==> src/rtl/ifu_pkg.sv <==
// Shared constants and types for the instruction-fetch stage.
// Optional jump support is enabled by defining IFU_JUMP_EN.
package ifu_pkg;

    localparam logic [6:0]  OPC_R    = 7'b0110011;
    localparam logic [6:0]  OPC_I    = 7'b0010011;
    localparam logic [6:0]  OPC_JAL  = 7'b1101111;
    localparam logic [6:0]  OPC_BR   = 7'b1100011;

    localparam logic [31:0] NOP_INSN = 32'h0000_0013;
    localparam logic [31:0] PC_STEP  = 32'd4;

    typedef enum logic {
        StIdle,
        StWait
    } fetch_state_e;

endpackage

==> src/rtl/if_ir_fetch_if.sv <==
// Instruction-memory req/ack bus between the fetch stage (master) and imem (slave).
interface if_ir_fetch_if;

    logic        imem_req;
    logic [31:0] imem_addr;
    logic [31:0] imem_rdata;
    logic        imem_ack;

    modport master (
        output imem_req,
        output imem_addr,
        input  imem_rdata,
        input  imem_ack
    );

    modport slave (
        input  imem_req,
        input  imem_addr,
        output imem_rdata,
        output imem_ack
    );

endinterface

==> src/rtl/ifu_ir_decode.sv <==
// Combinational IR field split, I-type immediate sign extension and opcode legality.
// IFU_JUMP_EN additionally treats JAL and branch opcodes as legal.
module ifu_ir_decode
    import ifu_pkg::*;
(
    input  logic [31:0] ir_i,
    output logic [6:0]  opcode_o,
    output logic [2:0]  funct3_o,
    output logic [6:0]  funct7_o,
    output logic [4:0]  rd_o,
    output logic [4:0]  rs1_o,
    output logic [4:0]  rs2_o,
    output logic [31:0] imm_o,
    output logic        illegal_op_o
);

    assign opcode_o = ir_i[6:0];
    assign funct3_o = ir_i[14:12];
    assign funct7_o = ir_i[31:25];
    assign rd_o     = ir_i[11:7];
    assign rs1_o    = ir_i[19:15];
    assign rs2_o    = ir_i[24:20];
    assign imm_o    = {{20{ir_i[31]}}, ir_i[31:20]};

    always_comb begin
        illegal_op_o = 1'b1;
        if (ir_i[6:0] == OPC_R || ir_i[6:0] == OPC_I) begin
            illegal_op_o = 1'b0;
        end
`ifdef IFU_JUMP_EN
        if (ir_i[6:0] == OPC_JAL || ir_i[6:0] == OPC_BR) begin
            illegal_op_o = 1'b0;
        end
`endif
    end

endmodule

==> src/rtl/if_ir_fetch.sv <==
// Instruction-fetch stage: PC, IR, imem req/ack FSM with timeout, and IR field decode.
// Define IFU_JUMP_EN to add pc_load/pc_target and accept JAL/branch opcodes.
module if_ir_fetch
    import ifu_pkg::*;
#(
    parameter logic [31:0] RESET_PC    = 32'h0000_0000,
    parameter int unsigned TIMEOUT_CYC = 15
) (
    input  logic        clk,
    input  logic        rst_n,
    input  logic        PC_Write,
    input  logic        IR_Write,
`ifdef IFU_JUMP_EN
    input  logic        pc_load,
    input  logic [31:0] pc_target,
`endif
    if_ir_fetch_if.master imem,
    output logic [31:0] pc,
    output logic [31:0] ir,
    output logic        ir_valid,
    output logic        fetch_busy,
    output logic        fetch_err,
    output logic [6:0]  opcode,
    output logic [2:0]  funct3,
    output logic [6:0]  funct7,
    output logic [4:0]  rd,
    output logic [4:0]  rs1,
    output logic [4:0]  rs2,
    output logic [31:0] imm,
    output logic        illegal_op
);

    fetch_state_e state_q;
    logic [31:0]  pc_q, pc_d;
    logic [31:0]  ir_q;
    logic [31:0]  addr_q;
    logic         req_q;
    logic         valid_q;
    logic         busy_q;
    logic         err_q;
    logic [7:0]   cnt_q;

    always_comb begin
        pc_d = pc_q;
`ifdef IFU_JUMP_EN
        if (pc_load) begin
            pc_d = {pc_target[31:2], 2'b00};
        end else if (PC_Write) begin
            pc_d = pc_q + PC_STEP;
        end
`else
        if (PC_Write) begin
            pc_d = pc_q + PC_STEP;
        end
`endif
    end

    always_ff @(posedge clk or negedge rst_n) begin
        if (!rst_n) begin
            pc_q <= RESET_PC;
        end else begin
            pc_q <= pc_d;
        end
    end

    // Fetch FSM; every output it drives is registered alongside the state.
    always_ff @(posedge clk or negedge rst_n) begin
        if (!rst_n) begin
            state_q <= StIdle;
            ir_q    <= NOP_INSN;
            addr_q  <= RESET_PC;
            req_q   <= 1'b0;
            valid_q <= 1'b0;
            busy_q  <= 1'b0;
            err_q   <= 1'b0;
            cnt_q   <= 8'd0;
        end else begin
            valid_q <= 1'b0;
            case (state_q)
                StIdle: begin
                    if (IR_Write) begin
                        addr_q  <= pc_q;
                        req_q   <= 1'b1;
                        busy_q  <= 1'b1;
                        cnt_q   <= 8'd0;
                        state_q <= StWait;
                    end
                end
                StWait: begin
                    // Ack is checked first so it wins over a coincident timeout.
                    if (imem.imem_ack) begin
                        ir_q    <= imem.imem_rdata;
                        valid_q <= 1'b1;
                        req_q   <= 1'b0;
                        busy_q  <= 1'b0;
                        state_q <= StIdle;
                    end else if (cnt_q == 8'(TIMEOUT_CYC)) begin
                        ir_q    <= NOP_INSN;
                        valid_q <= 1'b1;
                        err_q   <= 1'b1;
                        req_q   <= 1'b0;
                        busy_q  <= 1'b0;
                        state_q <= StIdle;
                    end else begin
                        cnt_q <= cnt_q + 8'd1;
                    end
                end
                default: begin
                    state_q <= StIdle;
                    req_q   <= 1'b0;
                    busy_q  <= 1'b0;
                end
            endcase
        end
    end

    assign imem.imem_req  = req_q;
    assign imem.imem_addr = addr_q;
    assign pc             = pc_q;
    assign ir             = ir_q;
    assign ir_valid       = valid_q;
    assign fetch_busy     = busy_q;
    assign fetch_err      = err_q;

    ifu_ir_decode u_decode (
        .ir_i        (ir_q),
        .opcode_o    (opcode),
        .funct3_o    (funct3),
        .funct7_o    (funct7),
        .rd_o        (rd),
        .rs1_o       (rs1),
        .rs2_o       (rs2),
        .imm_o       (imm),
        .illegal_op_o(illegal_op)
    );

endmodule
==> src/flat_wrapper.sv <==
// flat-port wrapper written by rule: the top's interface ports become plain ports
module if_ir_fetch_flat import ifu_pkg::*;
#(
    parameter logic [31:0] RESET_PC    = 32'h0000_0000,
    parameter int unsigned TIMEOUT_CYC = 15
)
  (clk, rst_n, PC_Write, IR_Write, pc, ir, ir_valid, fetch_busy, fetch_err, opcode, funct3, funct7, rd, rs1, rs2, imm, illegal_op, imem_imem_req, imem_imem_addr, imem_imem_rdata, imem_imem_ack);
  if_ir_fetch_if imem_i ();
  input  logic clk;
  input  logic rst_n;
  input  logic PC_Write;
  input  logic IR_Write;
  output logic [31:0] pc;
  output logic [31:0] ir;
  output logic ir_valid;
  output logic fetch_busy;
  output logic fetch_err;
  output logic [6:0] opcode;
  output logic [2:0] funct3;
  output logic [6:0] funct7;
  output logic [4:0] rd;
  output logic [4:0] rs1;
  output logic [4:0] rs2;
  output logic [31:0] imm;
  output logic illegal_op;
  output wire logic [$bits(imem_i.imem_req)-1:0] imem_imem_req;
  output wire logic [$bits(imem_i.imem_addr)-1:0] imem_imem_addr;
  input wire logic [$bits(imem_i.imem_rdata)-1:0] imem_imem_rdata;
  input wire logic [$bits(imem_i.imem_ack)-1:0] imem_imem_ack;
  assign imem_imem_req = imem_i.imem_req;
  assign imem_imem_addr = imem_i.imem_addr;
  assign imem_i.imem_rdata = imem_imem_rdata;
  assign imem_i.imem_ack = imem_imem_ack;
  if_ir_fetch #(.RESET_PC(RESET_PC), .TIMEOUT_CYC(TIMEOUT_CYC)) u_core (.clk(clk), .rst_n(rst_n), .PC_Write(PC_Write), .IR_Write(IR_Write), .imem(imem_i), .pc(pc), .ir(ir), .ir_valid(ir_valid), .fetch_busy(fetch_busy), .fetch_err(fetch_err), .opcode(opcode), .funct3(funct3), .funct7(funct7), .rd(rd), .rs1(rs1), .rs2(rs2), .imm(imm), .illegal_op(illegal_op));
endmodule
==> config.mk <==
export PLATFORM = ihp-sg13g2
export DESIGN_NAME = if_ir_fetch_flat
export DESIGN_NICKNAME = d
export VERILOG_FILES = /design/src/rtl/ifu_pkg.sv /design/src/rtl/if_ir_fetch_if.sv /design/src/rtl/ifu_ir_decode.sv /design/src/rtl/if_ir_fetch.sv /design/src/flat_wrapper.sv
export SDC_FILE = /design/constraint.sdc
export NUM_CORES = 1
export LEC_CHECK = 0
export BUFFER_PORTS_ARGS = -buffer_cell sg13g2_buf_2
export CORE_ASPECT_RATIO = 0.75
export CORE_UTILIZATION = 45
export CTS_CLUSTER_SIZE = 5
export DETAILED_ROUTE_END_ITERATION = 10
export PLACE_DENSITY = 0.77
export SYNTH_ARGS = -nofsm -noshare
export SYNTH_HDL_FRONTEND = slang
export SYNTH_HIERARCHICAL = 1
export SYNTH_SLANG_ARGS = --single-unit
==> constraint.sdc <==
create_clock -name clk -period 3.3 [get_ports clk]
set_input_delay 0.165 -clock clk [delete_from_list [all_inputs] [get_ports clk]]
set_output_delay 0.165 -clock clk [all_outputs]
set_load 0.005 [all_outputs]
==> reports/results.tsv, run 1 <==
metric	value	unit
status	complete, but fails checks	
violations	max-fanout violations	
pwr-share-seq	0.563	
worst_setup_path_start_kind	flip-flop	
synth_top_area_cell	dfrbpq_1	
grt_max_degree	17	
synth_commonest_cells	dfrbpq_1, buf_1, a21o_1	
drtAntennaViolNets	0	
fmax	0.6013	GHz
ys_seq_area_frac	0.6124	
swShare	0.1888	
placementRows	30	
synthFlopType	dfrbpq_1	
cts_sinks	104	
core-area	17740	µm²
wl_metal2	7653	µm
antenna_found_initial	0	
synth_cell_types	24	
diodes	0	
route.top_layer_used	Metal5	
pwr-share-clk	0.299	
synthCells	410	
hold_class	in2reg	
finalCritPeriodShare	0.5039	
wl_metal4	151	µm
grt_first_pass_wirelength	25420	µm
synth-seq-cells	104	
power_frac_comb	0.138	
ios	202	
postSynthAreaPerCell	20.29	µm²
crit_fanout	8	
worst_slew_pin_slew	401.2	ps
cts.path.max_buffers	2	
via_per_inst	5.627	
relSlewSlack	0.8400	
drt-total-wl	17020	µm
wl_metal3	9207	µm
power	3664	µW
cp_data_required_time	3470	ps
peakVddDrop	2.925	mV
vias	3303	
drc	0	
fin_tns_setup	0	ps
drive_above_1_share	0.3663	
syn_area	8319	µm²
fp.dieH	152.8	µm
syn2layout_area_growth	26.89	%
insertion_delay	300	ps
drtIter0Drc	215	
cts-root-buf	buf_8	
grt_overflow_total	0	
yosysWarnings	5	
final_core_util	0.5949	
layout.nets	618	
grt_setup_unrepaired	no	
globalRouteTotalUtil	0.07547	
fin_worst_skew	5.133	ps
arrival	1830	ps
seq_area	5095	µm²
period_needed	1663	ps
place_congestion	0.5325	
clk_pin_slew	30	ps
wire_per_inst	29.00	µm
place_area	9763	µm²
ctsHoldBuffers	0	
stdcell_area	10560	µm²
port_buffers	197	
die-area	29330	µm²
n_fill_cell	852	
tap_cells	0	
setup_viol_count_final	0	
drv_cap	0	
criticalPathCategory	reg2reg	
grt_pass1_vias	3644	
internal_power	2972	µW
drv_fanout	1	
fp.dieW	192	µm
cts_buffers	17	
multi_input_area	2527	µm²
power_switching	691.7	µW
cellPowerDensity	347.1	nW/µm²
hpwl	13600	µm
htreeDepth	4	
critPathCaptureType	flip-flop	
dr.pass1.iters	4	
cts_setup_buffers	0	
start_util	0.4688	
cts_resized	0	
synth.most_common_cell	dfrbpq_1	
p_leak	0.5374	µW
netlist.area_leader.share	0.6124	
synth_area_leaders	dfrbpq_1, buf_1, mux2_1	
cts_tree	done	
finalHoldViolations	0	
final-max-slew-violation-count	0	
routing by layer:
| metal | vias to the layer above | track usage |
|---|---|---|
| Metal3 | 50 | 0.1429 |
| Metal5 | - | 0 |
| Metal2 | 1518 | 0.1594 |
| Metal4 | 5 | 0 |
| Metal1 | 1730 | - |
worst max-delay path, cell delays in order (launching register included):
cell,delay (ps)
dfrbpq_1,240
nand4_1,330
nor4_2,430
buf_1,240
nand4_1,170
xnor2_1,130
kinds of logic (layout without fill, tap and decap cells):
kind of cell | after synthesis | count (layout) | share of synthesized area
buf+inv | 96 | 270 | 0.08288
compound gates | 42 | 42 | 0.06129
xor+xnor | 32 | 32 | 0.05583
flops | 104 | 104 | 0.6124
other cells | 1 | 4 | 0.0008724
simple gates | 103 | 103 | 0.1169
mux | 32 | 32 | 0.06979
through the flow:
stage	cells	hold WS [ps]	worst slack, ps
after global routing	587	29.90	1446
after CTS	587	29.23	1623
final	587	45.43	1637
after global placement	562	278.0	1741
after detailed placement	562	282.7	1631
after floorplan	413	238.2	2047
state kept, by name (all words and copies together) (netlist names):
register and cells:
u_core/state_q 1, u_core/imem.imem_addr 30, u_core/fetch_err 1, u_core/cnt_q 8, u_core/fetch_busy 1, u_core/pc 30, u_core/ir 32, u_core/ir_valid 1
worst paths after layout:
| kind | from | end | slack (ps) | cells past startpoint |
|---|---|---|---|---|
| max | u_core/pc[2]$_DFFE_PN0P_ | u_core/pc[28]$_DFFE_PN0P_ | 1640 | 5 |
| min | PC_Write | u_core/pc[2]$_DFFE_PN0P_ | 50 | 2 |
| max reg2reg | u_core/pc[2]$_DFFE_PN0P_ | u_core/pc[28]$_DFFE_PN0P_ | 1640 | 5 |
| min reg2reg | u_core/imem.imem_addr[4]$_DFFE_PN0P_ | u_core/imem.imem_addr[4]$_DFFE_PN0P_ | 290 | 2 |
| max in group asynchronous | rst_n | u_core/ir[31]$_DFFE_PN0P_ | 2240 | 5 |
| min in group asynchronous | rst_n | u_core/imem.imem_addr[21]$_DFFE_PN0P_ | 80 | 1 |
cell type report:
type | instances | area share
Clock inverter | 8 | 0.004125
Multi-Input combinational cell | 209 | 0.2394
Timing Repair Buffer | 232 | 0.1934
Sequential cell | 104 | 0.4826
Clock buffer | 17 | 0.07099
Tie cell | 4 | 0.002750
Inverter | 13 | 0.006703
cell usage in the layout (no fill, tap or decap), drive strengths merged:
master and instances:
nor4 5, xor2 5, and3 4, a21o 34, nor3 3, a21oi 2
a221oi 1, buf 249, and2 32, o21ai 5, nand2b 3, dfrbpq 104
nand3 14, nand2 11, xnor2 27, inv 21, mux2 32, and4 2
nand4 15, nor2 8, tielo 4, nor2b 6
power groups by stage:
| stage | combinational [µW] | clock (µW) | sequential (µW) |
|---|---|---|---|
| floorplan | 233 | 0 | 2050 |
| global placement | 503 | 0 | 2070 |
| detailed placement | 509 | 0 | 2080 |
| CTS | 513 | 1120 | 2060 |
| global route | 550 | 1160 | 2090 |
| finish | 504 | 1100 | 2060 |
(Power assumes the default switching activity.)
==> run 2, diff against run 1 <==
--- a/config.mk
+++ b/config.mk
@@ -10,7 +10,7 @@
 export CORE_UTILIZATION = 45
 export CTS_CLUSTER_SIZE = 5
 export DETAILED_ROUTE_END_ITERATION = 10
-export PLACE_DENSITY = 0.77
+export PLACE_DENSITY = 0.8
 export SYNTH_ARGS = -nofsm -noshare
 export SYNTH_HDL_FRONTEND = slang
 export SYNTH_HIERARCHICAL = 1
==> constraint.sdc (replaced) <==
create_clock -name clk -period 1.4 [get_ports clk]
set_input_delay 0.07 -clock clk [delete_from_list [all_inputs] [get_ports clk]]
set_output_delay 0.07 -clock clk [all_outputs]
set_load 0.005 [all_outputs]
==> reports/results.tsv, run 2 (synthesis results as in run 1) <==
metric	value	unit	change
status	complete, but fails checks		
violations	max-fanout violations		
hold_class	in2async		
cts_buffers	17		unchanged
grt_first_pass_wirelength	28360	µm	+12%
cts.path.max_buffers	2		unchanged
antenna_found_initial	0		unchanged
period_needed	1285	ps	-378.3 ps
syn2layout_area_growth	34.42	%	
worst_path_most_repeated_cell	nand4_1		
globalRouteTotalUtil	0.08500		+0.009529
multi_input_area	2527	µm²	unchanged
cellPowerDensity	781.0	nW/µm²	+120%
drc	0		unchanged
arrival	1460	ps	-370 ps
slowest_stage	dfrbpq_1		
place_inst	573		+2.0%
peakVddDrop	4.584	mV	+57%
drive_above_1_share	0.3513		-0.01500
clk_pin_slew	30	ps	about the same
p_leak	0.5116	µW	-4.8%
use_metal3	0.1478		+0.004872
relSlewSlack	0.8967		+0.05674
finalHoldViolations	0		unchanged
drtAntennaViolNets	0		unchanged
n_fill_cell	809		-5.0%
insertion_delay	300	ps	about the same
layout_commonest_cell	buf_2		
drtIter0Drc	239		+11%
layout.nets	663		+7.3%
fmax	0.7784	GHz	+29%
finalCritPeriodShare	0.9177		+0.4137
final_cells	632		+7.7%
max_stage_delay	240	ps	-190 ps
dr.pass1.iters	4		unchanged
crit_fanout	7		-1
vias	3537		+7.1%
crit_family	simple AND/OR/NAND/NOR gates		
worst_slew_pin_slew	258.9	ps	-142.3 ps
grt_most_used_layer	Metal2		
placementRows	30		unchanged
drt-total-wl	18830	µm	+11%
seq_area	5095	µm²	unchanged
drv_fanout	1		unchanged
grt_max_degree	17		unchanged
fp.dieW	192	µm	unchanged
hpwl	14220	µm	+4.6%
fin_tns_setup	0	ps	unchanged
htreeDepth	4		unchanged
ios	202		unchanged
fin_worst_skew	6.624	ps	+1.492 ps
cts-root-buf	buf_8		
drv_cap	0		unchanged
die-area	29330	µm²	unchanged
crit_buf_inv	1		unchanged
metal2_usage	0.1962		+0.03678
port_buffers	197		unchanged
final-max-slew-violation-count	0		unchanged
criticalPathCategory	reg2reg		
power	8733	µW	+140%
place_congestion	0.5500		+3.3%
fp.dieH	152.8	µm	unchanged
grt_pass1_vias	3854		+5.8%
diodes	0		unchanged
cts_tree	done		
crit_chain	nand4_1 -> nor4_2 -> buf_1 -> nand4_1 -> xnor2_1		
wire_per_inst	29.79	µm	+2.7%
grt_overflow_total	0		unchanged
layout_common_cells	buf_2, dfrbpq_1, buf_1, a21o_1		
cts_sinks	104		unchanged
grt_setup_unrepaired	no		
largest_register_ffs	32		unchanged
gr-usage-metal4	0		unchanged
worst_setup_path_start_kind	flip-flop		
via_per_inst	5.597		-0.54%
setup_viol_count_final	0		unchanged
core-area	17740	µm²	unchanged
cp_data_required_time	1570	ps	-1900 ps
critPathCaptureType	flip-flop		
tap_cells	0		unchanged
start_util	0.4688		unchanged
[run 2: cell types whose count changed in the layout (fill, tap and decap cells not counted)]
cell / previous run / this run
dlygate4sd3_1: 0 / 31
buf_1: 35 / 42
buf_2: 197 / 203
buf_4: 0 / 1
[run 2: stage by stage]
step	util	setup WS [ps]	area, µm²	hold WS [ps]
2_1_floorplan	-	147.4	8341	143.2
3_3_place_gp	0.5545	135.5	9839	231.4
3_5_place_dp	0.5553	97.30	9854	237.5
4_1_cts	0.6285	100.0	11150	4.932
5_1_grt	0.6302	3.788	11180	6.116
6_report	0.6302	115.2	11180	25.02
[run 2: where the power goes]
part | switching (µW) | internal, µW
combinational | 540 | 739
clock | 853 | 1730
sequential | 276 | 4600
total | 1670 | 7060
[run 2: per-layer routing]
layer	vias up	wire length [µm]
Metal4	2	124
Metal5	-	4
Metal2	1656	9177
Metal3	39	9521
Metal1	1840	-
[run 2: final timing paths]
| check | slack [ps] | start | cells past startpoint | endpoint |
|---|---|---|---|---|
| max | 120 | u_core/pc[2]$_DFFE_PN0P_ | 5 | u_core/pc[20]$_DFFE_PN0P_ |
| min | 30 | rst_n | 1 | u_core/imem.imem_addr[18]$_DFFE_PN0P_ |
| max reg2reg | 120 | u_core/pc[2]$_DFFE_PN0P_ | 5 | u_core/pc[20]$_DFFE_PN0P_ |
| min reg2reg | 290 | u_core/fetch_err$_DFFE_PN0P_ | 1 | u_core/fetch_err$_DFFE_PN0P_ |
| max in group asynchronous | 800 | rst_n | 5 | u_core/pc[17]$_DFFE_PN0P_ |
| min in group clk | 30 | imem_imem_rdata[28] | 3 | u_core/ir[28]$_DFFE_PN0P_ |
[run 2: layout make-up]
| cell class | instances | area share |
|---|---|---|
| clock inverter | 8 | 0.003894 |
| tie | 4 | 0.002596 |
| multi-input combinational | 209 | 0.2260 |
| timing repair buffer | 277 | 0.2385 |
| sequential | 104 | 0.4556 |
| clock buffer | 17 | 0.06701 |
| inverter | 13 | 0.006328 |
[run 2: timing repair]
action	4_1_cts	5_1_grt
gates resized for setup	0	0
hold buffers	31	0
setup endpoints to repair	0	9
hold endpoints to repair	32	0
setup buffers	0	3
